The PDK used here is IHP SG13G2 with a modified .lib file: the timing, capacitance and power values were changed, while the .lef, .gds and wire RC files are unchanged. All results below are for the modified .lib, and differ from what the original PDK gives.

===== config.mk =====
export PLATFORM = ihp-sg13g2
export DESIGN_NAME = spi_mux_ctrl
export DESIGN_NICKNAME = d
export VERILOG_FILES = /design/src/rtl/spi_mux_pkg.sv /design/src/rtl/spi_sync_edge.sv /design/src/rtl/spi_mux_ctrl.sv
export SDC_FILE = /design/constraint.sdc
export NUM_CORES = 1
export LEC_CHECK = 0
export BUFFER_PORTS_ARGS = -buffer_cell sg13g2_buf_4
export CAP_MARGIN = 10
export CORE_MARGIN = 17
export CORE_UTILIZATION = 32
export DETAILED_ROUTE_END_ITERATION = 7
export LIB_FILES = /design/modified/sg13g2_stdcell_typ_1p20V_25C.lib
export PLACE_DENSITY = 0.58
export SYNTH_ARGS = -nofsm -noshare
export SYNTH_HDL_FRONTEND = slang
export SYNTH_SLANG_ARGS = --single-unit

===== constraint.sdc =====
create_clock -name clk -period 2.05 [get_ports clk]
set_input_delay 0.205 -clock clk [delete_from_list [all_inputs] [get_ports clk]]
set_output_delay 0.205 -clock clk [all_outputs]
set_load 0.02 [all_outputs]

===== src/rtl/spi_mux_pkg.sv =====
// Shared types and frame-geometry helpers for the SPI analog-mux controller.
package spi_mux_pkg;

   // Total bits in one frame: RW bit, address field, data field.
   function automatic int frame_len(input int addr_w, input int data_w);
      return 1 + addr_w + data_w;
   endfunction

   // Bit counter must reach FRAME_LEN+1 so an overlong frame is distinguishable.
   function automatic int bit_cnt_w(input int flen);
      return $clog2(flen + 2);
   endfunction

   localparam int DEF_DATA_W = 8;
   localparam int DEF_ADDR_W = 2;
   localparam int FRAME_LEN  = frame_len(DEF_ADDR_W, DEF_DATA_W);
   localparam int BIT_CNT_W  = bit_cnt_w(FRAME_LEN);

   localparam logic RW_READ  = 1'b1;
   localparam logic RW_WRITE = 1'b0;

   typedef enum logic [2:0] {
      IDLE    = 3'd0,
      CMD     = 3'd1,
      ADDR    = 3'd2,
      DATA    = 3'd3,
      WAIT_SS = 3'd4
   } frame_state_e;

   typedef enum logic {
      STABLE   = 1'b0,
      BBM_WAIT = 1'b1
   } out_state_e;

endpackage


===== src/rtl/spi_sync_edge.sv =====
// Two-flop synchroniser with a third flop for rise/fall pulse generation.
module spi_sync_edge #(
   parameter logic RST_LVL = 1'b0
) (
   input  logic clk,
   input  logic rst,
   input  logic din,
   output logic rise,
   output logic fall
);

   logic s1_q, s2_q, s3_q;
   logic s1_d, s2_d, s3_d;

   // Next-state of the synchroniser chain.
   always_comb begin
      s1_d = din;
      s2_d = s1_q;
      s3_d = s2_q;
   end

   // Chain registers; reset to the pin's idle level so release makes no false edge.
   always_ff @(posedge clk or negedge rst) begin
      if (!rst) begin
         s1_q <= RST_LVL;
         s2_q <= RST_LVL;
         s3_q <= RST_LVL;
      end else begin
         s1_q <= s1_d;
         s2_q <= s2_d;
         s3_q <= s3_d;
      end
   end

   assign rise = s2_q & ~s3_q;
   assign fall = ~s2_q & s3_q;

endmodule


===== src/rtl/spi_mux_ctrl.sv =====
// SPI slave with a bank of channel registers, readback and break-before-make
// sequencing of complementary analog-mux switch controls.
module spi_mux_ctrl
   import spi_mux_pkg::*;
#(
   parameter int                DATA_W  = 8,
   parameter int                NUM_CH  = 4,
   parameter int                ADDR_W  = 2,
   parameter int                BBM_CYC = 4,
   parameter logic [DATA_W-1:0] RST_VAL = '0
) (
   input  logic                     clk,
   input  logic                     rst,
   input  logic                     sck,
   input  logic                     mosi,
   input  logic                     ss,
   output logic                     miso,
   output logic [NUM_CH*DATA_W-1:0] dout_p,
   output logic [NUM_CH*DATA_W-1:0] dout_n,
   output logic                     done,
   output logic                     frame_err
);

   localparam int FLEN  = frame_len(ADDR_W, DATA_W);
   localparam int BC_W  = bit_cnt_w(FLEN);
   localparam int CNT_W = $clog2(BBM_CYC + 1);
   localparam int OUT_W = NUM_CH * DATA_W;

   logic sck_rise_s, sck_fall_s, ss_rise_s, ss_fall_s;
   logic mosi_s1_q, mosi_s2_q, mosi_s1_d, mosi_s2_d;

   frame_state_e      fstate_q, fstate_d;
   logic [BC_W-1:0]   bit_cnt_q, bit_cnt_d;
   logic              overrun_q, overrun_d;
   logic [FLEN-1:0]   shreg_q, shreg_d;
   logic              rw_q, rw_d;
   logic [DATA_W-1:0] sout_q, sout_d;
   logic              miso_q, miso_d;
   logic              done_q, done_d;
   logic              err_q, err_d;
   logic [DATA_W-1:0] regs_q [NUM_CH];
   logic [DATA_W-1:0] regs_d [NUM_CH];

   out_state_e        ostate_q, ostate_d;
   logic [CNT_W-1:0]  bbm_cnt_q, bbm_cnt_d;
   logic [OUT_W-1:0]  dout_q, dout_d;
   logic [OUT_W-1:0]  dout_n_q, dout_n_d;

   logic [ADDR_W-1:0] f_addr_s;
   logic [DATA_W-1:0] f_data_s;
   logic [DATA_W-1:0] rd_val_s;
   logic              frame_ok_s;
   logic              wr_hit_s;
   logic              commit_s;
   logic [OUT_W-1:0]  tgt_s;

   spi_sync_edge #(.RST_LVL(1'b0)) u_sck_sync (
      .clk  (clk),
      .rst  (rst),
      .din  (sck),
      .rise (sck_rise_s),
      .fall (sck_fall_s)
   );

   spi_sync_edge #(.RST_LVL(1'b1)) u_ss_sync (
      .clk  (clk),
      .rst  (rst),
      .din  (ss),
      .rise (ss_rise_s),
      .fall (ss_fall_s)
   );

   // mosi only needs to be sampled in step with the synchronised sck edge.
   always_comb begin
      mosi_s1_d = mosi;
      mosi_s2_d = mosi_s1_q;
   end

   // mosi synchroniser registers.
   always_ff @(posedge clk or negedge rst) begin
      if (!rst) begin
         mosi_s1_q <= 1'b0;
         mosi_s2_q <= 1'b0;
      end else begin
         mosi_s1_q <= mosi_s1_d;
         mosi_s2_q <= mosi_s2_d;
      end
   end

   // Frame decode: field extraction, validity, write target hit and readback mux.
   always_comb begin
      f_addr_s   = shreg_q[DATA_W +: ADDR_W];
      f_data_s   = shreg_q[DATA_W-1:0];
      frame_ok_s = (fstate_q != IDLE) && (bit_cnt_q == BC_W'(FLEN)) && !overrun_q;
      wr_hit_s   = 1'b0;
      rd_val_s   = '0;
      for (int k = 0; k < NUM_CH; k++) begin
         wr_hit_s = wr_hit_s | (f_addr_s == ADDR_W'(k));
         rd_val_s = (shreg_q[ADDR_W-1:0] == ADDR_W'(k)) ? regs_q[k] : rd_val_s;
      end
      commit_s = ss_rise_s && frame_ok_s && (rw_q == RW_WRITE) && wr_hit_s;
   end

   // Frame FSM next state: bit collection, readback shifting and frame close-out.
   always_comb begin
      fstate_d  = fstate_q;
      bit_cnt_d = bit_cnt_q;
      overrun_d = overrun_q;
      shreg_d   = shreg_q;
      rw_d      = rw_q;
      sout_d    = sout_q;
      miso_d    = miso_q;
      done_d    = 1'b0;
      err_d     = 1'b0;
      for (int k = 0; k < NUM_CH; k++) begin
         regs_d[k] = (commit_s && (f_addr_s == ADDR_W'(k))) ? f_data_s : regs_q[k];
      end

      if (ss_fall_s) begin
         fstate_d  = CMD;
         bit_cnt_d = '0;
         overrun_d = 1'b0;
         shreg_d   = '0;
         rw_d      = RW_WRITE;
         sout_d    = '0;
         miso_d    = 1'b0;
      end else if (ss_rise_s) begin
         fstate_d = IDLE;
         sout_d   = '0;
         miso_d   = 1'b0;
         if (fstate_q != IDLE) begin
            done_d = frame_ok_s;
            err_d  = !frame_ok_s;
         end else begin
            done_d = 1'b0;
            err_d  = 1'b0;
         end
      end else if (sck_rise_s && (fstate_q != IDLE)) begin
         bit_cnt_d = (bit_cnt_q == '1) ? bit_cnt_q : bit_cnt_q + BC_W'(1);
         case (fstate_q)
            CMD: begin
               shreg_d  = {shreg_q[FLEN-2:0], mosi_s2_q};
               rw_d     = mosi_s2_q;
               fstate_d = ADDR;
            end
            ADDR: begin
               shreg_d  = {shreg_q[FLEN-2:0], mosi_s2_q};
               fstate_d = (bit_cnt_q == BC_W'(ADDR_W)) ? DATA : ADDR;
            end
            DATA: begin
               shreg_d  = {shreg_q[FLEN-2:0], mosi_s2_q};
               fstate_d = (bit_cnt_q == BC_W'(FLEN - 1)) ? WAIT_SS : DATA;
            end
            WAIT_SS: begin
               overrun_d = 1'b1;
            end
            default: begin
               fstate_d = IDLE;
            end
         endcase
      end else if (sck_fall_s && (fstate_q == DATA) && (rw_q == RW_READ)) begin
         // First falling edge after the address loads the addressed register.
         if (bit_cnt_q == BC_W'(1 + ADDR_W)) begin
            miso_d = rd_val_s[DATA_W-1];
            sout_d = rd_val_s << 1;
         end else begin
            miso_d = sout_q[DATA_W-1];
            sout_d = sout_q << 1;
         end
      end else if (sck_fall_s) begin
         miso_d = 1'b0;
      end else begin
         miso_d = miso_q;
      end
   end

   // Frame FSM state, shift registers, channel registers and status pulses.
   always_ff @(posedge clk or negedge rst) begin
      if (!rst) begin
         fstate_q  <= IDLE;
         bit_cnt_q <= '0;
         overrun_q <= 1'b0;
         shreg_q   <= '0;
         rw_q      <= RW_WRITE;
         sout_q    <= '0;
         miso_q    <= 1'b0;
         done_q    <= 1'b0;
         err_q     <= 1'b0;
         for (int k = 0; k < NUM_CH; k++) begin
            regs_q[k] <= RST_VAL;
         end
      end else begin
         fstate_q  <= fstate_d;
         bit_cnt_q <= bit_cnt_d;
         overrun_q <= overrun_d;
         shreg_q   <= shreg_d;
         rw_q      <= rw_d;
         sout_q    <= sout_d;
         miso_q    <= miso_d;
         done_q    <= done_d;
         err_q     <= err_d;
         for (int k = 0; k < NUM_CH; k++) begin
            regs_q[k] <= regs_d[k];
         end
      end
   end

   // Break-before-make: open switches on commit, close new ones BBM_CYC cycles later.
   always_comb begin
      for (int k = 0; k < NUM_CH; k++) begin
         tgt_s[k*DATA_W +: DATA_W] = regs_d[k];
      end
      ostate_d  = ostate_q;
      bbm_cnt_d = bbm_cnt_q;
      dout_d    = dout_q;
      if (commit_s) begin
         // A commit during BBM_WAIT drops the old pending turn-ons and restarts.
         dout_d    = dout_q & tgt_s;
         bbm_cnt_d = CNT_W'(BBM_CYC);
         ostate_d  = BBM_WAIT;
      end else begin
         case (ostate_q)
            BBM_WAIT: begin
               if (bbm_cnt_q <= CNT_W'(1)) begin
                  dout_d    = tgt_s;
                  bbm_cnt_d = '0;
                  ostate_d  = STABLE;
               end else begin
                  bbm_cnt_d = bbm_cnt_q - CNT_W'(1);
               end
            end
            STABLE: begin
               dout_d = dout_q;
            end
            default: begin
               ostate_d = STABLE;
            end
         endcase
      end
      dout_n_d = ~dout_d;
   end

   // Output FSM state and registered complementary switch buses.
   always_ff @(posedge clk or negedge rst) begin
      if (!rst) begin
         ostate_q  <= STABLE;
         bbm_cnt_q <= '0;
         dout_q    <= '0;
         dout_n_q  <= '1;
      end else begin
         ostate_q  <= ostate_d;
         bbm_cnt_q <= bbm_cnt_d;
         dout_q    <= dout_d;
         dout_n_q  <= dout_n_d;
      end
   end

   assign miso      = miso_q;
   assign dout_p    = dout_q;
   assign dout_n    = dout_n_q;
   assign done      = done_q;
   assign frame_err = err_q;

endmodule


===== ihp-sg13g2_excerpts/config.mk =====
# Excerpt of ihp-sg13g2/config.mk
# A value set with ?= is a default, which the design's own settings replace.
export DONT_USE_CELLS += \
sg13g2_lgcp_1 \
sg13g2_sighold \
sg13g2_slgcp_1 \
sg13g2_dfrbp_2
export MIN_ROUTING_LAYER    ?= Metal2
export MAX_ROUTING_LAYER    ?= Metal5

===== ihp-sg13g2_excerpts/tech.lef =====
# Excerpt of ihp-sg13g2/lef/sg13g2_tech.lef
LAYER Metal1
  TYPE ROUTING ;
  DIRECTION HORIZONTAL ;
  PITCH 0.42 ;
  WIDTH 0.16 ;
END Metal1
LAYER Metal2
  TYPE ROUTING ;
  DIRECTION VERTICAL ;
  PITCH 0.48 ;
  WIDTH 0.20 ;
END Metal2
LAYER Metal3
  TYPE ROUTING ;
  DIRECTION HORIZONTAL ;
  PITCH 0.42 ;
  WIDTH 0.20 ;
END Metal3
LAYER Metal4
  TYPE ROUTING ;
  DIRECTION VERTICAL ;
  PITCH 0.48 ;
  WIDTH 0.20 ;
END Metal4
LAYER Metal5
  TYPE ROUTING ;
  DIRECTION HORIZONTAL ;
  PITCH 0.42 ;
  WIDTH 0.20 ;
END Metal5
# Excerpt of ihp-sg13g2/lef/sg13g2_stdcell.lef
SITE CoreSite
  CLASS CORE ;
  SIZE 0.48 BY 3.78 ;
END CoreSite

===== ihp-sg13g2_excerpts/setRC.tcl =====
# Excerpt of ihp-sg13g2/setRC.tcl
# kohm/um and pF/um, for estimates until the routed wires are extracted.
set_layer_rc -layer Metal2 -resistance 2.53519E-03 -capacitance 1.69121E-04
set_layer_rc -layer Metal3 -resistance 1.54329E-03 -capacitance 1.82832E-04
set_layer_rc -layer Metal4 -resistance 6.31424E-04 -capacitance 1.66454E-04
set_layer_rc -layer Metal5 -resistance 6.84051E-04 -capacitance 8.57431E-05
set_wire_rc -signal -resistance 2.07259E-03 -capacitance 1.73072E-04
set_wire_rc -clock -resistance 2.48603E-03 -capacitance 1.44812E-04

===== ihp-sg13g2_excerpts/modified/cells.lib =====
/* modified .lib (not the original values) */
/* An excerpt, not the whole library; the values are the modified ones that the flow read. It holds,
   for a selection of cell families, the type with the most instances after synthesis (run 1). Some
   cells of the worst setup path after layout (run 1) are included. Some of that path's arcs have
   their delay table, with only the index points near the path's slews and loads. Further tables are
   examples, with their first few index points only. Everything else is left out. */
/* /design/modified/sg13g2_stdcell_typ_1p20V_25C.lib (modified) */
library (sg13g2_stdcell_typ_1p20V_25C) {
  delay_model : table_lookup;
  capacitive_load_unit (1,pf);
  leakage_power_unit : "1pW";
  time_unit : "1ns";
  voltage_unit : "1V";
  input_threshold_pct_fall : 50;
  input_threshold_pct_rise : 50;
  nom_voltage : 1.2;
  output_threshold_pct_fall : 50;
  output_threshold_pct_rise : 50;
  slew_lower_threshold_pct_fall : 20;
  slew_lower_threshold_pct_rise : 20;
  slew_upper_threshold_pct_fall : 80;
  slew_upper_threshold_pct_rise : 80;
  power_lut_template (POWER_7x7ds1) {
    variable_1 : input_transition_time;
    variable_2 : total_output_net_capacitance;
  }
  lu_table_template (TIMING_DELAY_7x7ds1) {
    variable_1 : input_net_transition;
    variable_2 : total_output_net_capacitance;
  }
  power_lut_template (passive_POWER_7x1ds1) {
    variable_1 : input_transition_time;
  }
  cell (sg13g2_a21oi_1) {
    area : 9.072;
    cell_leakage_power : 80.1339;
    pin (Y) {
      direction : "output";
      function : "!((A1*A2)+B1)";
      timing () {
        related_pin : "A2";
        timing_sense : negative_unate;
        timing_type : combinational;
        cell_rise (TIMING_DELAY_7x7ds1) {
          index_1 ("0.0186, 0.0966, 0.174");
          index_2 ("0.001, 0.0234");
          values ( \
            "0.0642862, 0.218148", \
            "0.0972557, 0.256975", \
            "0.117159, 0.289547" \
          );
        }
      }
      internal_power () {
        related_pin : "B1";
        rise_power (POWER_7x7ds1) {
          index_1 ("0.0186, 0.0966, 0.174");
          index_2 ("0.001, 0.0234, 0.039");
          values ( \
            "0.00268983, 0.00322651, 0.003177", \
            "0.00261853, 0.00292801, 0.00298562", \
            "0.00280324, 0.0028362, 0.00290756" \
          );
        }
      }
    }
    pin (A1) {
      direction : "input";
      capacitance : 0.00322489;
      rise_capacitance : 0.00319493;
      fall_capacitance : 0.00325485;
    }
    pin (A2) {
      direction : "input";
      capacitance : 0.00326295;
      rise_capacitance : 0.00331253;
      fall_capacitance : 0.00321338;
    }
    pin (B1) {
      direction : "input";
      capacitance : 0.00307977;
      rise_capacitance : 0.00315522;
      fall_capacitance : 0.00300434;
    }
  }
  cell (sg13g2_and2_2) {
    area : 10.8864;
    pin (X) {
      direction : "output";
      function : "(A*B)";
      timing () {
        related_pin : "A";
        timing_sense : positive_unate;
        timing_type : combinational;
        cell_rise (TIMING_DELAY_7x7ds1) {
          index_1 ("0.0966, 0.174");
          index_2 ("0.001, 0.0468");
          values ( \
            "0.144499, 0.240474", \
            "0.17625, 0.274548" \
          );
        }
      }
    }
    pin (A) {
      direction : "input";
      capacitance : 0.0026148;
      rise_capacitance : 0.00261892;
      fall_capacitance : 0.00261067;
    }
    pin (B) {
      direction : "input";
      capacitance : 0.00262982;
      rise_capacitance : 0.00268975;
      fall_capacitance : 0.00256988;
    }
  }
  cell (sg13g2_and4_1) {
    area : 14.5152;
    cell_leakage_power : 65.3209;
    pin (X) {
      direction : "output";
      function : "(A*B*C*D)";
    }
    pin (A) {
      direction : "input";
      capacitance : 0.00244086;
      rise_capacitance : 0.00242709;
      fall_capacitance : 0.00245463;
    }
    pin (B) {
      direction : "input";
      capacitance : 0.00257066;
      rise_capacitance : 0.00260617;
      fall_capacitance : 0.00253515;
    }
    pin (C) {
      direction : "input";
      capacitance : 0.00256593;
      rise_capacitance : 0.00261102;
      fall_capacitance : 0.00252083;
    }
    pin (D) {
      direction : "input";
      capacitance : 0.00257412;
      rise_capacitance : 0.00262894;
      fall_capacitance : 0.0025193;
    }
  }
  cell (sg13g2_buf_1) {
    area : 7.2576;
    pin (X) {
      direction : "output";
      function : "A";
      timing () {
        related_pin : "A";
        timing_sense : positive_unate;
        timing_type : combinational;
        cell_fall (TIMING_DELAY_7x7ds1) {
          index_1 ("0.3294, 0.6408, 1.263");
          index_2 ("0.0234, 0.039, 0.0648");
          values ( \
            "0.198481, 0.234143, 0.292953", \
            "0.242017, 0.277715, 0.336386", \
            "0.298765, 0.335761, 0.394817" \
          );
        }
      }
    }
    pin (A) {
      direction : "input";
      capacitance : 0.0024671;
      rise_capacitance : 0.00249908;
      fall_capacitance : 0.00243511;
    }
  }
  cell (sg13g2_buf_8) {
    area : 23.5872;
    cell_leakage_power : 401.76;
    pin (X) {
      direction : "output";
      function : "A";
    }
    pin (A) {
      direction : "input";
      capacitance : 0.0093367;
      rise_capacitance : 0.00949265;
      fall_capacitance : 0.00918076;
    }
  }
  cell (sg13g2_dfrbpq_1) {
    area : 48.9888;
    cell_leakage_power : 260.363;
    pin (Q) {
      direction : "output";
      function : "IQ";
      timing () {
        related_pin : "CLK";
        timing_sense : non_unate;
        timing_type : rising_edge;
        cell_rise (TIMING_DELAY_7x7ds1) {
          index_1 ("0.0186, 0.0966, 0.174");
          index_2 ("0.0234, 0.039");
          values ( \
            "0.250358, 0.299305", \
            "0.293463, 0.342541", \
            "0.322332, 0.371398" \
          );
        }
      }
    }
    pin (CLK) {
      direction : "input";
      capacitance : 0.00326822;
      rise_capacitance : 0.00350383;
      fall_capacitance : 0.00299334;
      internal_power () {
        rise_power (passive_POWER_7x1ds1) {
          index_1 ("0.0186, 0.0966");
          values ( \
            "0.00773276, 0.00746235" \
          );
        }
      }
    }
    pin (D) {
      direction : "input";
      capacitance : 0.00167515;
      rise_capacitance : 0.00166325;
      fall_capacitance : 0.00168707;
    }
    pin (RESET_B) {
      direction : "input";
      capacitance : 0.00600226;
      rise_capacitance : 0.00601398;
      fall_capacitance : 0.00599249;
    }
    ff (IQ,IQN) {
      clear : "RESET_B'";
      clocked_on : "CLK";
      next_state : "D";
    }
  }
  cell (sg13g2_inv_1) {
    area : 5.4432;
    cell_leakage_power : 28.3514;
    pin (Y) {
      direction : "output";
      function : "!(A)";
      timing () {
        related_pin : "A";
        timing_sense : negative_unate;
        timing_type : combinational;
        cell_rise (TIMING_DELAY_7x7ds1) {
          index_1 ("0.0186, 0.0966");
          index_2 ("0.001, 0.0234, 0.039");
          values ( \
            "0.01748, 0.0721624, 0.108916", \
            "0.0338584, 0.108272, 0.146491" \
          );
        }
      }
    }
    pin (A) {
      direction : "input";
      capacitance : 0.00401443;
      rise_capacitance : 0.00408688;
      fall_capacitance : 0.00394199;
    }
  }
  cell (sg13g2_mux4_1) {
    area : 38.1024;
    cell_leakage_power : 311.533;
    pin (X) {
      direction : "output";
      function : "(A0*(!S0*!S1))+(A1*(S0*!S1))+(A2*(!S0*S1))+(A3*(S0*S1))";
      timing () {
        related_pin : "A0";
        timing_sense : positive_unate;
        timing_type : combinational;
        cell_rise (TIMING_DELAY_7x7ds1) {
          index_1 ("0.0186, 0.0966");
          index_2 ("0.001, 0.0234");
          values ( \
            "0.104495, 0.165053", \
            "0.129539, 0.1902" \
          );
        }
      }
    }
    pin (A0) {
      direction : "input";
      capacitance : 0.00322758;
      rise_capacitance : 0.00327802;
      fall_capacitance : 0.00317715;
    }
    pin (A1) {
      direction : "input";
      capacitance : 0.0032013;
      rise_capacitance : 0.00324864;
      fall_capacitance : 0.00315397;
    }
    pin (A2) {
      direction : "input";
      capacitance : 0.00322602;
      rise_capacitance : 0.00327445;
      fall_capacitance : 0.00317759;
    }
    pin (A3) {
      direction : "input";
      capacitance : 0.00329766;
      rise_capacitance : 0.00334473;
      fall_capacitance : 0.00325058;
    }
    pin (S0) {
      direction : "input";
      capacitance : 0.00956858;
      rise_capacitance : 0.0114036;
      fall_capacitance : 0.0077336;
    }
    pin (S1) {
      direction : "input";
      capacitance : 0.00582094;
      rise_capacitance : 0.00588503;
      fall_capacitance : 0.00575685;
    }
  }
  cell (sg13g2_nand2_1) {
    area : 7.2576;
    cell_leakage_power : 55.247;
    pin (Y) {
      direction : "output";
      function : "!(A*B)";
    }
    pin (A) {
      direction : "input";
      capacitance : 0.0031168;
      rise_capacitance : 0.00316185;
      fall_capacitance : 0.00307176;
    }
    pin (B) {
      direction : "input";
      capacitance : 0.00321637;
      rise_capacitance : 0.00334371;
      fall_capacitance : 0.00308902;
    }
  }
  cell (sg13g2_nand3_1) {
    area : 9.072;
    pin (Y) {
      direction : "output";
      function : "!(A*B*C)";
      timing () {
        related_pin : "B";
        timing_sense : negative_unate;
        timing_type : combinational;
        cell_fall (TIMING_DELAY_7x7ds1) {
          index_1 ("0.0186, 0.0966");
          index_2 ("0.039, 0.0648");
          values ( \
            "0.264745, 0.409284", \
            "0.297543, 0.442252" \
          );
        }
      }
    }
    pin (A) {
      direction : "input";
      capacitance : 0.00311015;
      rise_capacitance : 0.003149;
      fall_capacitance : 0.0030713;
    }
    pin (B) {
      direction : "input";
      capacitance : 0.00325025;
      rise_capacitance : 0.0033641;
      fall_capacitance : 0.0031364;
    }
    pin (C) {
      direction : "input";
      capacitance : 0.0032175;
      rise_capacitance : 0.00334827;
      fall_capacitance : 0.00308674;
    }
  }
  cell (sg13g2_nor4_2) {
    area : 21.7728;
    cell_leakage_power : 151.647;
    pin (Y) {
      direction : "output";
      function : "!(A+B+C+D)";
      timing () {
        related_pin : "B";
        timing_sense : negative_unate;
        timing_type : combinational;
        cell_rise (TIMING_DELAY_7x7ds1) {
          index_1 ("0.0966, 0.174, 0.3294");
          index_2 ("0.001, 0.0468, 0.078");
          values ( \
            "0.110688, 0.342643, 0.497944", \
            "0.124559, 0.360479, 0.516109", \
            "0.143669, 0.394302, 0.55077" \
          );
        }
      }
      internal_power () {
        related_pin : "D";
        rise_power (POWER_7x7ds1) {
          index_1 ("0.0186, 0.0966");
          index_2 ("0.001, 0.0468, 0.078");
          values ( \
            "0.00674712, 0.00733579, 0.00732147", \
            "0.00645429, 0.00689676, 0.00696963" \
          );
        }
      }
    }
    pin (A) {
      direction : "input";
      capacitance : 0.00662271;
      rise_capacitance : 0.0065462;
      fall_capacitance : 0.00669921;
    }
    pin (B) {
      direction : "input";
      capacitance : 0.00657473;
      rise_capacitance : 0.00655478;
      fall_capacitance : 0.00659467;
    }
    pin (C) {
      direction : "input";
      capacitance : 0.00652287;
      rise_capacitance : 0.00655517;
      fall_capacitance : 0.00649057;
    }
    pin (D) {
      direction : "input";
      capacitance : 0.00636407;
      rise_capacitance : 0.00657648;
      fall_capacitance : 0.00615165;
    }
  }
  cell (sg13g2_o21ai_1) {
    area : 9.072;
    cell_leakage_power : 48.1232;
    pin (Y) {
      direction : "output";
      function : "!((A1+A2)*B1)";
      timing () {
        related_pin : "A1";
        timing_sense : negative_unate;
        timing_type : combinational;
        cell_rise (TIMING_DELAY_7x7ds1) {
          index_1 ("0.0186, 0.0966, 0.174");
          index_2 ("0.001, 0.0234");
          values ( \
            "0.0909044, 0.304133", \
            "0.129674, 0.348204", \
            "0.154882, 0.38592" \
          );
        }
      }
    }
    pin (A1) {
      direction : "input";
      capacitance : 0.00387728;
      rise_capacitance : 0.00398381;
      fall_capacitance : 0.00377076;
    }
    pin (A2) {
      direction : "input";
      capacitance : 0.00384169;
      rise_capacitance : 0.00405667;
      fall_capacitance : 0.00362671;
    }
    pin (B1) {
      direction : "input";
      capacitance : 0.00369107;
      rise_capacitance : 0.00379456;
      fall_capacitance : 0.00358759;
    }
  }
  cell (sg13g2_or2_1) {
    area : 9.072;
    cell_leakage_power : 87.3202;
    pin (X) {
      direction : "output";
      function : "(A+B)";
      timing () {
        related_pin : "A";
        timing_sense : positive_unate;
        timing_type : combinational;
        cell_rise (TIMING_DELAY_7x7ds1) {
          index_1 ("0.0186, 0.0966, 0.174");
          index_2 ("0.001, 0.0234");
          values ( \
            "0.074404, 0.16149", \
            "0.12346, 0.211237", \
            "0.155096, 0.24402" \
          );
        }
      }
    }
    pin (A) {
      direction : "input";
      capacitance : 0.00298719;
      rise_capacitance : 0.00297575;
      fall_capacitance : 0.00299861;
    }
    pin (B) {
      direction : "input";
      capacitance : 0.00277952;
      rise_capacitance : 0.00284224;
      fall_capacitance : 0.00271678;
    }
  }
}

# results with the modified .lib
== The excerpt's cells in the synthesized netlist (run 1) ==
Cells by type
  dfrbpq_1: count 137, area of all instances 6711.5 um^2
  inv_1: count 87, area of all instances 473.6 um^2
  a21oi_1: count 79, area of all instances 716.7 um^2
  nand2_1: count 40, area of all instances 290.3 um^2
  nor4_2: count 30, area of all instances 653.2 um^2
  buf_8: count 16, area of all instances 377.4 um^2
  nand3_1: count 15, area of all instances 136.1 um^2
  buf_1: count 10, area of all instances 72.6 um^2
  mux4_1: count 8, area of all instances 304.8 um^2
  o21ai_1: count 7, area of all instances 63.5 um^2
  and4_1: count 2, area of all instances 29.0 um^2
  and2_2: count 1, area of all instances 10.9 um^2
  or2_1: count 1, area of all instances 9.1 um^2
  other types (21): count 160, area of all instances 1962.8 um^2
  total: count 593, area of all instances 11811.3 um^2

== Cell delays on the worst setup path of the routed design (run 1) ==
With extracted wires. A load is pins plus wire; the timer also models wire resistance, so a delay can differ from the table's value at that load.
Start of the path
  path kind: reg-to-reg
  launch clock arrival: 0.3924 ns
Arc by arc
  dfrbpq_1: arc CLK -> Q, transitions rise -> rise, wire delay to the input 0.0000 ns, input transition 0.0264 ns, load 0.0312 pF, cell delay 0.2791 ns, output arrival 0.6714 ns
  and2_2: arc A -> X, transitions rise -> rise, wire delay to the input 0.0002 ns, input transition 0.1492 ns, load 0.0169 pF, cell delay 0.1999 ns, output arrival 0.8716 ns
  nand3_1: arc B -> Y, transitions rise -> fall, wire delay to the input 0.0002 ns, input transition 0.0662 ns, load 0.0524 pF, cell delay 0.3589 ns, output arrival 1.2306 ns
  buf_1: arc A -> X, transitions fall -> fall, wire delay to the input 0.0018 ns, input transition 0.4175 ns, load 0.0632 pF, cell delay 0.3007 ns, output arrival 1.5331 ns
  nor4_2: arc B -> Y, transitions fall -> rise, wire delay to the input 0.0011 ns, input transition 0.2052 ns, load 0.0082 pF, cell delay 0.1660 ns, output arrival 1.7002 ns
  a21oi_2: arc B1 -> Y, transitions rise -> fall, wire delay to the input 0.0001 ns, input transition 0.1209 ns, load 0.0175 pF, cell delay 0.0869 ns, output arrival 1.7871 ns
  a21oi_1: arc A2 -> Y, transitions fall -> rise, wire delay to the input 0.0004 ns, input transition 0.1122 ns, load 0.0073 pF, cell delay 0.1469 ns, output arrival 1.9344 ns
End of the path
  data arrival time: 1.9345 ns
  data required time: 2.2797 ns
  path slack: 0.3452 ns

# results with the modified .lib
==> results of run 1 <==
[routing by layer]
metal / share of wire (%) / up-vias / GRT usage, % / routed length (µm)
Metal2: 56 / 2183 / 15.2 / 12500
Metal4: 1.4 / 2 / 0.128 / 304
Metal1: - / 2442 / - / -
Metal5: 0.027 / - / 0 / 6
Metal3: 43 / 55 / 9.23 / 9500
[metrics by stage]
stage	utilization, %	hold slack, ns
2_1_floorplan	-	0.209
3_3_place_gp	34.9	0.217
3_5_place_dp	34.9	0.217
4_1_cts	39.3	0.171
5_1_grt	39.3	0.172
6_report	39.3	0.184
[cell families (layout without fill, tap and decap cells)]
family / count (synthesis) / after routing / share of synthesized area (%)
and+or+nand+nor: 177 / 177 / 17.0
AOI/OAI and AO/OA: 139 / 139 / 12.8
DFF: 137 / 137 / 56.8
buffers and inverters: 132 / 296 / 10.9
muxes: 8 / 8 / 2.58
[cell type report]
class / instances / area share (%)
flip-flops and latches: 137 / 47.2
multi-input cells: 324 / 26.8
repair buffers: 151 / 11.8
clock buffers: 49 / 10.6
inverters: 87 / 3.33
clock inverters: 9 / 0.344
[repair_timing]
item / CTS / global route
hold endpoints to repair: 3 / 0
hold buffers: 3 / 0
setup buffers: 0 / 0
[path summary, 6_finish.rpt]
path                            startpoint         endpoint  slack [ns]  cells past startpoint
hold reg to reg            u_sck_sync.s1_q  u_sck_sync.s2_q        0.22                      0
setup reg to reg              bit_cnt_q[1]       dout_p[15]        0.35                      6
max in group asynchronous              rst       dout_p[16]        1.32                      4
hold / removal                         rst       regs_q[30]        0.18                      2
min in group clk           u_sck_sync.s1_q  u_sck_sync.s2_q        0.22                      0
setup / recovery              bit_cnt_q[1]       dout_p[15]        0.35                      6
[layout by cell type (no fill, tap or decap), types with 2 or more instances in the layout]
| cell | synthesis | routed |
|---|---|---|
| a22oi_1 | 11 | 11 |
| nand2b_1 | 9 | 9 |
| buf_16 | 4 | 16 |
| buf_4 | 8 | 72 |
| mux4_1 | 8 | 8 |
| dlygate4sd3_1 | 0 | 3 |
| nor3_2 | 2 | 2 |
| nand3_1 | 15 | 15 |
| and2_1 | 2 | 2 |
| a21oi_1 | 79 | 79 |
| nand2_2 | 2 | 2 |
| nor4_1 | 6 | 6 |
| o21ai_1 | 7 | 7 |
| nor2b_1 | 7 | 7 |
| buf_2 | 7 | 6 |
| inv_1 | 87 | 96 |
| nand4_1 | 3 | 3 |
| nand2_1 | 40 | 40 |
| dfrbpq_1 | 137 | 137 |
| a221oi_1 | 8 | 8 |
| a21oi_2 | 33 | 33 |
| buf_1 | 10 | 69 |
| nor4_2 | 30 | 30 |
| buf_8 | 16 | 34 |
| nor3_1 | 2 | 2 |
| nor2_1 | 19 | 19 |
| and4_1 | 2 | 2 |
| and3_1 | 2 | 2 |
| nand3b_1 | 2 | 2 |
| nor2_2 | 30 | 30 |
[synth_stat cells (all sizes together) (4+ instances only)]
cell type  instances
mux4               8
inv               87
nand2b             9
dfrbpq           137
nand2             42
nor2              49
a221oi             8
a21oi            112
o21ai              7
a22oi             11
buf               45
nor4              36
nand3             15
nor3               4
nor2b              8
[power by group through the flow]
stage	Combinational (mW)	Clock, mW	Sequential (mW)
2_1_floorplan	0.140	0	2.58
3_3_place_gp	0.184	0	2.58
3_5_place_dp	0.190	0	2.58
4_1_cts	0.196	4.10	2.56
5_1_grt	0.210	4.25	2.57
6_report	0.195	4.05	2.56
[flip-flops by register name, summed over array words and instances, names as in the netlist, 3 cells and up]
name and flops:
dout_p 32, bit_cnt_q 4, fstate_q 3, dout_n 32
sout_q 7, regs_q 32, shreg_q 10, bbm_cnt_q 3
==> out/results.tsv, run 1 <==
metric	value	unit
synth_top_area_cell	dfrbpq_1	
cts_resized	0	
path_delay_family	simple AND/OR/NAND/NOR gates	
pin_count	72	
start_util	32.6	%
syn-instance-count	593	
final_cells	757	
drt.antenna.violating_nets	0	
chipHeight	226	µm
dr.pass1.iters	4	
avgRoutedWirePerCell	29.4	µm
gr-usage-all-layers	5.98	%
overflow	0	
stdcell_area	0.0142	mm²
die_width	226	µm
peakVddDrop	9.98	mV
end_kind	flip-flop	
synth_cell_types	34	
multi_input_area	0.00382	mm²
critPathMaxStageDelay	0.36	ns
area_growth	20.4	%
p_per_area	479	mW/mm²
ys_seq_area_share	56.8	%
regArea	0.00671	mm²
swShare	17.5	%
clk_latency	0.40	ns
leakage	764	nW
cp_max_fo	8	
nets	755	
clock_path_buffers	3	
comb_power_share	2.9	%
relSlewSlack	83.3	%
finalSetupViolations	0	
max_clock_freq	587	MHz
finalHoldViolCount	0	
cp.required	2.28	ns
clkTransAtPathRegs	0.03	ns
min_path_type	primary input to async pin	
drv_slew	0	
synth_nets	598	
place_hpwl	17.0	mm
violations	max-fanout violations	
grt_pass1_wl	34.9	mm
setup_tns	0	ns
synth_area_leaders	dfrbpq_1, a21oi_1, nor4_2	
setup_ws	0.345	ns
cts_tree	done	
dr_total_vias	4682	
rsz0062_at_grt	false	
clockRootBuffer	buf_8	
cp.buffers_inverters	1	
viasPerCell	6.18	
antenna_found_initial	0	
crit_path_cell_trace	and2_2, nand3_1, buf_1, nor4_2, a21oi_2, a21oi_1	
netlist.area_leader.share	56.8	%
first_iter_violations	247	
core_area	0.0362	mm²
critPathArrivalTime	1.93	ns
rows	50	
die-area	0.0511	mm²
p_clk_share	59.5	%
criticalPathCategory	flip-flop to flip-flop	
htree_levels	5	
min_period_over_period	83.2	%
drc_errors	0	
seqPwrFrac	37.7	%
tightest_slew	0.418	ns
syn_avg_cell_area	19.9	µm²
nFillCells	2196	
netlist_area	0.0118	mm²
internal_power	5.62	mW
antennaDiodeCount	0	
critPathLaunchType	flip-flop	
drv_fanout	1	
status	finished, violations left	
routed_wl	22.3	mm
grt_max_degree	17	
portBuffers	71	
final.min_clock_period	1.70	ns
dp.cells	696	
finalClockSkew	0.0187	ns
cts_sinks	137	
grt_pass1_vias	4940	
p_switching	1.19	mW
placed_area	0.0126	mm²
taps	0	
drive_above_1_share	30.1	%
crit_slowest_cell	nand3_1	
p_total	6.81	mW
cts_made_buffers	49	
place.gp.congestion	0.489	
synth_warnings	1	
synth_flop_cell	dfrbpq_1	
place_ws	0.355	ns
synth.ff_latch_count	137	
cap_violations	0	
Note: power is estimated with default switching activity, not from simulation.
==> run 2: changes to the inputs <==
clock period = 1.6 ns   (was 2.05 ns; I/O delays follow)
# results with the modified .lib
==> out/results.tsv, run 2 (synthesis gave the netlist of run 1 again) <==
metric	value	unit	change
status	finished, violations left		unchanged
violations	max-fanout violations		unchanged
first_iter_violations	248		was 247
cts_tree	done		unchanged
grt_pass1_vias	4898		was 4940
regArea	0.00671	mm²	unchanged
die_width	226	µm	unchanged
taps	0		unchanged
end_kind	flip-flop		unchanged
clock_path_buffers	3		unchanged
setup_tns	0	ns	unchanged
min_period_over_period	91.8	%	was 83.2%
area_growth	22.2	%	was 20.4%
min_from	u_ss_sync.s1_q		
overflow	0		unchanged
reg2reg_depth	6		unchanged
cts_resized	0		unchanged
rows	50		unchanged
final_cell_mix	dfrbpq_1, inv_1, a21oi_1, buf_4, buf_1		unchanged
die-area	0.0511	mm²	unchanged
cp.buffers_inverters	2		was 1
critPathMaxStageDelay	0.36	ns	about the same
drv_fanout	1		unchanged
portBuffers	71		unchanged
rrSetupSlack	0.13	ns	was 0.35 ns
cp_max_fo	8		unchanged
crit-reg2reg-capture	sout_q[2]		was dout_p[15]
critPathArrivalTime	1.72	ns	was 1.93 ns
start_util	32.6	%	unchanged
crit_slowest_cell	nand4_1		was nand3_1
drive_above_1_share	31.6	%	was 30.1%
clk_latency	0.40	ns	about the same
tightest_slew	0.366	ns	was 0.418 ns
cp.required	1.85	ns	was 2.28 ns
grt_max_degree	17		unchanged
antennaDiodeCount	0		unchanged
multi_input_area	0.00382	mm²	unchanged
critPathLaunchType	flip-flop		unchanged
final.min_clock_period	1.47	ns	was 1.70 ns
fin_util	39.9	%	was 39.3%
clkTransAtPathRegs	0.03	ns	about the same
drv_slew	0		unchanged
antenna_found_initial	0		unchanged
max_clock_freq	681	MHz	was 587 MHz
min_path_type	flip-flop to flip-flop		was primary input to async pin
crit_path_cell_trace	buf_1, nor2b_1, nand4_1, buf_4, a21oi_1, a221oi_1		was and2_2, nand3_1, buf_1, nor4_2, a21oi_2, a21oi_1
hold_end	u_ss_sync.s2_q		
grt_pass1_wl	34.6	mm	was 34.9 mm
finalSetupViolations	0		unchanged
finalHoldViolCount	0		unchanged
drc_errors	0		unchanged
cap_violations	0		unchanged
setup_ws	0.131	ns	was 0.345 ns
regToRegStartpoint	fstate_q[0]		was bit_cnt_q[1]
peakVddDrop	9.69	mV	was 9.98 mV
dr.pass1.iters	4		unchanged
avgRoutedWirePerCell	28.6	µm	was 29.4 µm
viasPerCell	6.02		was 6.18
drt.antenna.violating_nets	0		unchanged
dr_total_vias	4651		was 4682
nFillCells	2201		was 2196
clockRootBuffer	buf_8		unchanged
stdcell_area	0.0144	mm²	was 0.0142 mm²
place.gp.congestion	0.491		was 0.489
place_ws	0.121	ns	was 0.355 ns
holdPathStages	0		
p_per_area	606	mW/mm²	was 479 mW/mm²
criticalPathCategory	flip-flop to flip-flop		unchanged
rsz0062_at_grt	false		unchanged
relSlewSlack	85.4	%	was 83.3%
core_area	0.0362	mm²	unchanged
finalClockSkew	0.0181	ns	was 0.0187 ns
layout_commonest_cell	dfrbpq_1		unchanged
cts_sinks	137		unchanged
place_hpwl	16.9	mm	was 17.0 mm
placed_area	0.0128	mm²	was 0.0126 mm²
gr-usage-all-layers	5.94	%	was 5.98%
routed_wl	22.1	mm	was 22.3 mm
whs	0.219	ns	was 0.184 ns
pin_count	72		unchanged
path_delay_family	simple AND/OR/NAND/NOR gates		unchanged
chipHeight	226	µm	unchanged
cts_made_buffers	49		unchanged
leakage	759	nW	was 764 nW
nets	770		was 755
htree_levels	5		unchanged
## run 2: cell types whose count changed in the layout (fill, tap and decap cells not counted), sizes merged
| cell | previous run | this run |
|---|---|---|
| buf | 197 | 211 |
| dlygate4sd3 | 3 | 4 |
## run 2: worst max-delay path by stage
| stage | start | endpoint | slack, ns | cells past startpoint |
|---|---|---|---|---|
| floorplan | bit_cnt_q[0] | dout_n[10] | 0.34 | 8 |
| global placement | u_ss_sync.s3_q | dout_n[27] | 0.19 | 6 |
| detailed placement | bit_cnt_q[0] | dout_p[21] | 0.12 | 7 |
| CTS | bit_cnt_q[0] | dout_p[21] | 0.07 | 7 |
| global route | fstate_q[0] | sout_q[4] | 0.006 | 5 |
| finish | fstate_q[0] | sout_q[2] | 0.13 | 6 |
## run 2: worst register-to-register path, stage by stage (launching register included)
cell      delay (ns)
dfrbpq_1        0.22
buf_1           0.14
nor2b_1         0.20
nand4_1         0.36
buf_4           0.19
a21oi_1         0.11
a221oi_1        0.11
## run 2: routing by layer
layer | vias to the layer above | track usage [%] | wire, µm
Metal5 | - | 0 | 0
Metal4 | 0 | 0.163 | 544
Metal3 | 69 | 9.03 | 9330
Metal2 | 2120 | 15.3 | 12200
Metal1 | 2462 | - | -
## run 2: per-stage QoR
step                      power, mW  instances
after global placement         3.56        709
after global routing           9.00        772
final                          8.74        772
after floorplan                3.48        593
after detailed placement       3.57        710
after CTS                      8.80        772
## run 2: report_power, final
group          total [mW]  internal [mW]  switching [mW]
Sequential           3.28           3.26          0.0157
Clock                5.19           3.84            1.35
Combinational       0.275          0.111           0.164
## run 2: layout make-up
class                   instances  share of cell area (%)
multi-input cells             324                    26.4
inverters                      87                    3.28
repair buffers                166                    13.0
clock buffers                  49                    10.4
flip-flops and latches        137                    46.5
clock inverters                 9                   0.339
## run 2: repair_timing
action	in CTS	in global routing
hold buffers	4	0
setup endpoints to repair	0	1
hold endpoints to repair	4	0
setup buffers	0	0
==> run 3: changes to the inputs <==
ABC_AREA = 1   (was not set)
PLACE_DENSITY = 0.59   (was 0.58)
# results with the modified .lib
==> out/results.tsv, run 3 <==
metric	value	unit	change
cts_tree	done		unchanged
cts_resized	0		unchanged
violations	max-fanout violations		unchanged
final_cell_mix	dfrbpq_1, inv_1, nor2b_1, buf_4, nor3_2		was dfrbpq_1, inv_1, a21oi_1, buf_4, buf_1
finalHoldViolCount	0		unchanged
grt_pass1_vias	4814		was 4898
place_ws	0.126	ns	was 0.121 ns
syn_avg_cell_area	17.7	µm²	was 19.9 µm²
drive_above_1_share	23.9	%	was 31.6%
peakVddDrop	9.61	mV	was 9.69 mV
clockRootBuffer	buf_8		unchanged
chipHeight	221	µm	was 226 µm
layout_commonest_cell	dfrbpq_1		unchanged
drt.antenna.violating_nets	0		unchanged
fin_util	41.5	%	was 39.9%
clock_path_buffers	3		unchanged
antennaDiodeCount	0		unchanged
cts_made_buffers	49		unchanged
cp_max_fo	8		unchanged
place_hpwl	15.4	mm	was 16.9 mm
grt_max_degree	17		unchanged
place.gp.congestion	0.484		was 0.491
nets	796		was 770
status	finished, violations left		unchanged
taps	0		unchanged
synth_flop_cell	dfrbpq_1		unchanged
critPathLaunchType	flip-flop		unchanged
synth_area_leaders	dfrbpq_1, nor2b_1, nor3_2		was dfrbpq_1, a21oi_1, nor4_2
drc_errors	0		unchanged
postCtsSetupBuffers	0		unchanged
routed_wl	20.1	mm	was 22.1 mm
gr-usage-all-layers	5.65	%	was 5.94%
min_path_type	primary input to async pin		was flip-flop to flip-flop
final.min_clock_period	1.44	ns	was 1.47 ns
relSlewSlack	85.1	%	was 85.4%
netlist_area	0.0112	mm²	was 0.0118 mm²
clk_latency	0.40	ns	about the same
cap_violations	0		unchanged
dr_total_vias	4464		was 4651
rsz0062_at_grt	false		unchanged
start_util	33.1	%	was 32.6%
grt_pass1_wl	31.3	mm	was 34.6 mm
antenna_found_initial	0		unchanged
portBuffers	71		unchanged
min_period_over_period	90.2	%	was 91.8%
leakage	689	nW	was 759 nW
cts_sinks	137		unchanged
pin_count	72		unchanged
synth.ff_latch_count	137		unchanged
critPathArrivalTime	1.71	ns	was 1.72 ns
first_iter_violations	174		was 248
nFillCells	2069		was 2201
netlist.area_leader.share	60.1	%	was 56.8%
end_kind	flip-flop		unchanged
ys_seq_area_share	60.1	%	was 56.8%
max_clock_freq	693	MHz	was 681 MHz
viasPerCell	5.59		was 6.02
tightest_slew	0.373	ns	was 0.366 ns
p_per_area	619	mW/mm²	was 606 mW/mm²
synth_top_area_cell	dfrbpq_1		unchanged
rows	48		was 50
htree_levels	5		unchanged
synth_warnings	1		unchanged
setup_tns	0	ns	unchanged
overflow	0		unchanged
die_width	221	µm	was 226 µm
syn-instance-count	630		was 593
core_area	0.0338	mm²	was 0.0362 mm²
setup_ws	0.157	ns	was 0.131 ns
hold_buffers	3		was 4
synth_nets	635		was 598
drv_fanout	1		unchanged
cp.required	1.86	ns	was 1.85 ns
criticalPathCategory	flip-flop to flip-flop		unchanged
yosys-top-cells-count	dfrbpq_1, nor2b_1, inv_1		was dfrbpq_1, inv_1, a21oi_1
finalClockSkew	0.0209	ns	was 0.0181 ns
die-area	0.0488	mm²	was 0.0511 mm²
drv_slew	0		unchanged
dr.pass1.iters	4		unchanged
clkTransAtPathRegs	0.03	ns	about the same
synth_cell_types	26		was 34
yosysMostFrequentCell	dfrbpq_1		unchanged
area_growth	25.6	%	was 22.2%
avgRoutedWirePerCell	25.2	µm	was 28.6 µm
finalSetupViolations	0		unchanged
run 3: cell type report:
class / instances / area [µm²] / area share, %
sequential: 137 / 6710 / 47.8
clock inverter: 9 / 49.0 / 0.349
inverter: 82 / 448 / 3.19
clock buffer: 49 / 1500 / 10.7
timing repair buffer: 127 / 1500 / 10.7
multi-input combinational: 394 / 3810 / 27.2
run 3: critical path, stage by stage, from the launching register on:
cell	delay (ns)
dfrbpq_1	0.25
nand2_2	0.09
nor2b_2	0.06
nand2_2	0.07
nor4_2	0.18
inv_1	0.09
nand3_1	0.06
buf_2	0.14
buf_1	0.20
nand2b_1	0.11
nor2b_1	0.07
run 3: final timing paths:
kind | start | to | slack [ns] | cells past startpoint
max | bit_cnt_q[0] | dout_n[20] | 0.16 | 10
max reg2reg | bit_cnt_q[0] | dout_n[20] | 0.16 | 10
min reg2reg | u_sck_sync.s1_q | u_sck_sync.s2_q | 0.22 | 0
max in group asynchronous | rst | regs_q[4] | 1.01 | 3
min in group clk | u_sck_sync.s1_q | u_sck_sync.s2_q | 0.22 | 0
min | rst | bbm_cnt_q[1] | 0.01 | 1
run 3: logic make-up after synthesis:
| family | share of synthesized area [%] |
|---|---|
| flip-flops | 60.1 |
| AND/OR/NAND/NOR | 30.8 |
| buffers and inverters | 5.80 |
| AO/OA/AOI/OAI | 3.36 |
run 3: per-layer routing:
| metal | wire length (µm) | vias to the layer above | global-route usage [%] |
|---|---|---|---|
| Metal1 | - | 2436 | - |
| Metal2 | 9880 | 1969 | 12.9 |
| Metal3 | 9830 | 57 | 9.97 |
| Metal4 | 372 | 2 | 0 |
| Metal5 | 9 | - | 0 |
run 3: through the flow:
stage / instance area, µm² / power [mW] / hold slack [ns] / cells
after floorplan: 11200 / 3.42 / 0.196 / 630
after global placement: 12400 / 3.53 / 0.210 / 737
after detailed placement: 12400 / 3.53 / 0.210 / 737
after CTS: 14000 / 8.75 / 0.00163 / 798
after global routing: 14000 / 8.95 / 0.00294 / 798
final: 14000 / 8.69 / 0.0150 / 798
run 3: where the power goes:
group | switching, mW | internal [mW]
clock network | 1.34 | 3.84
registers | 0.0209 | 3.28
logic | 0.153 | 0.0563
total | 1.52 | 7.17
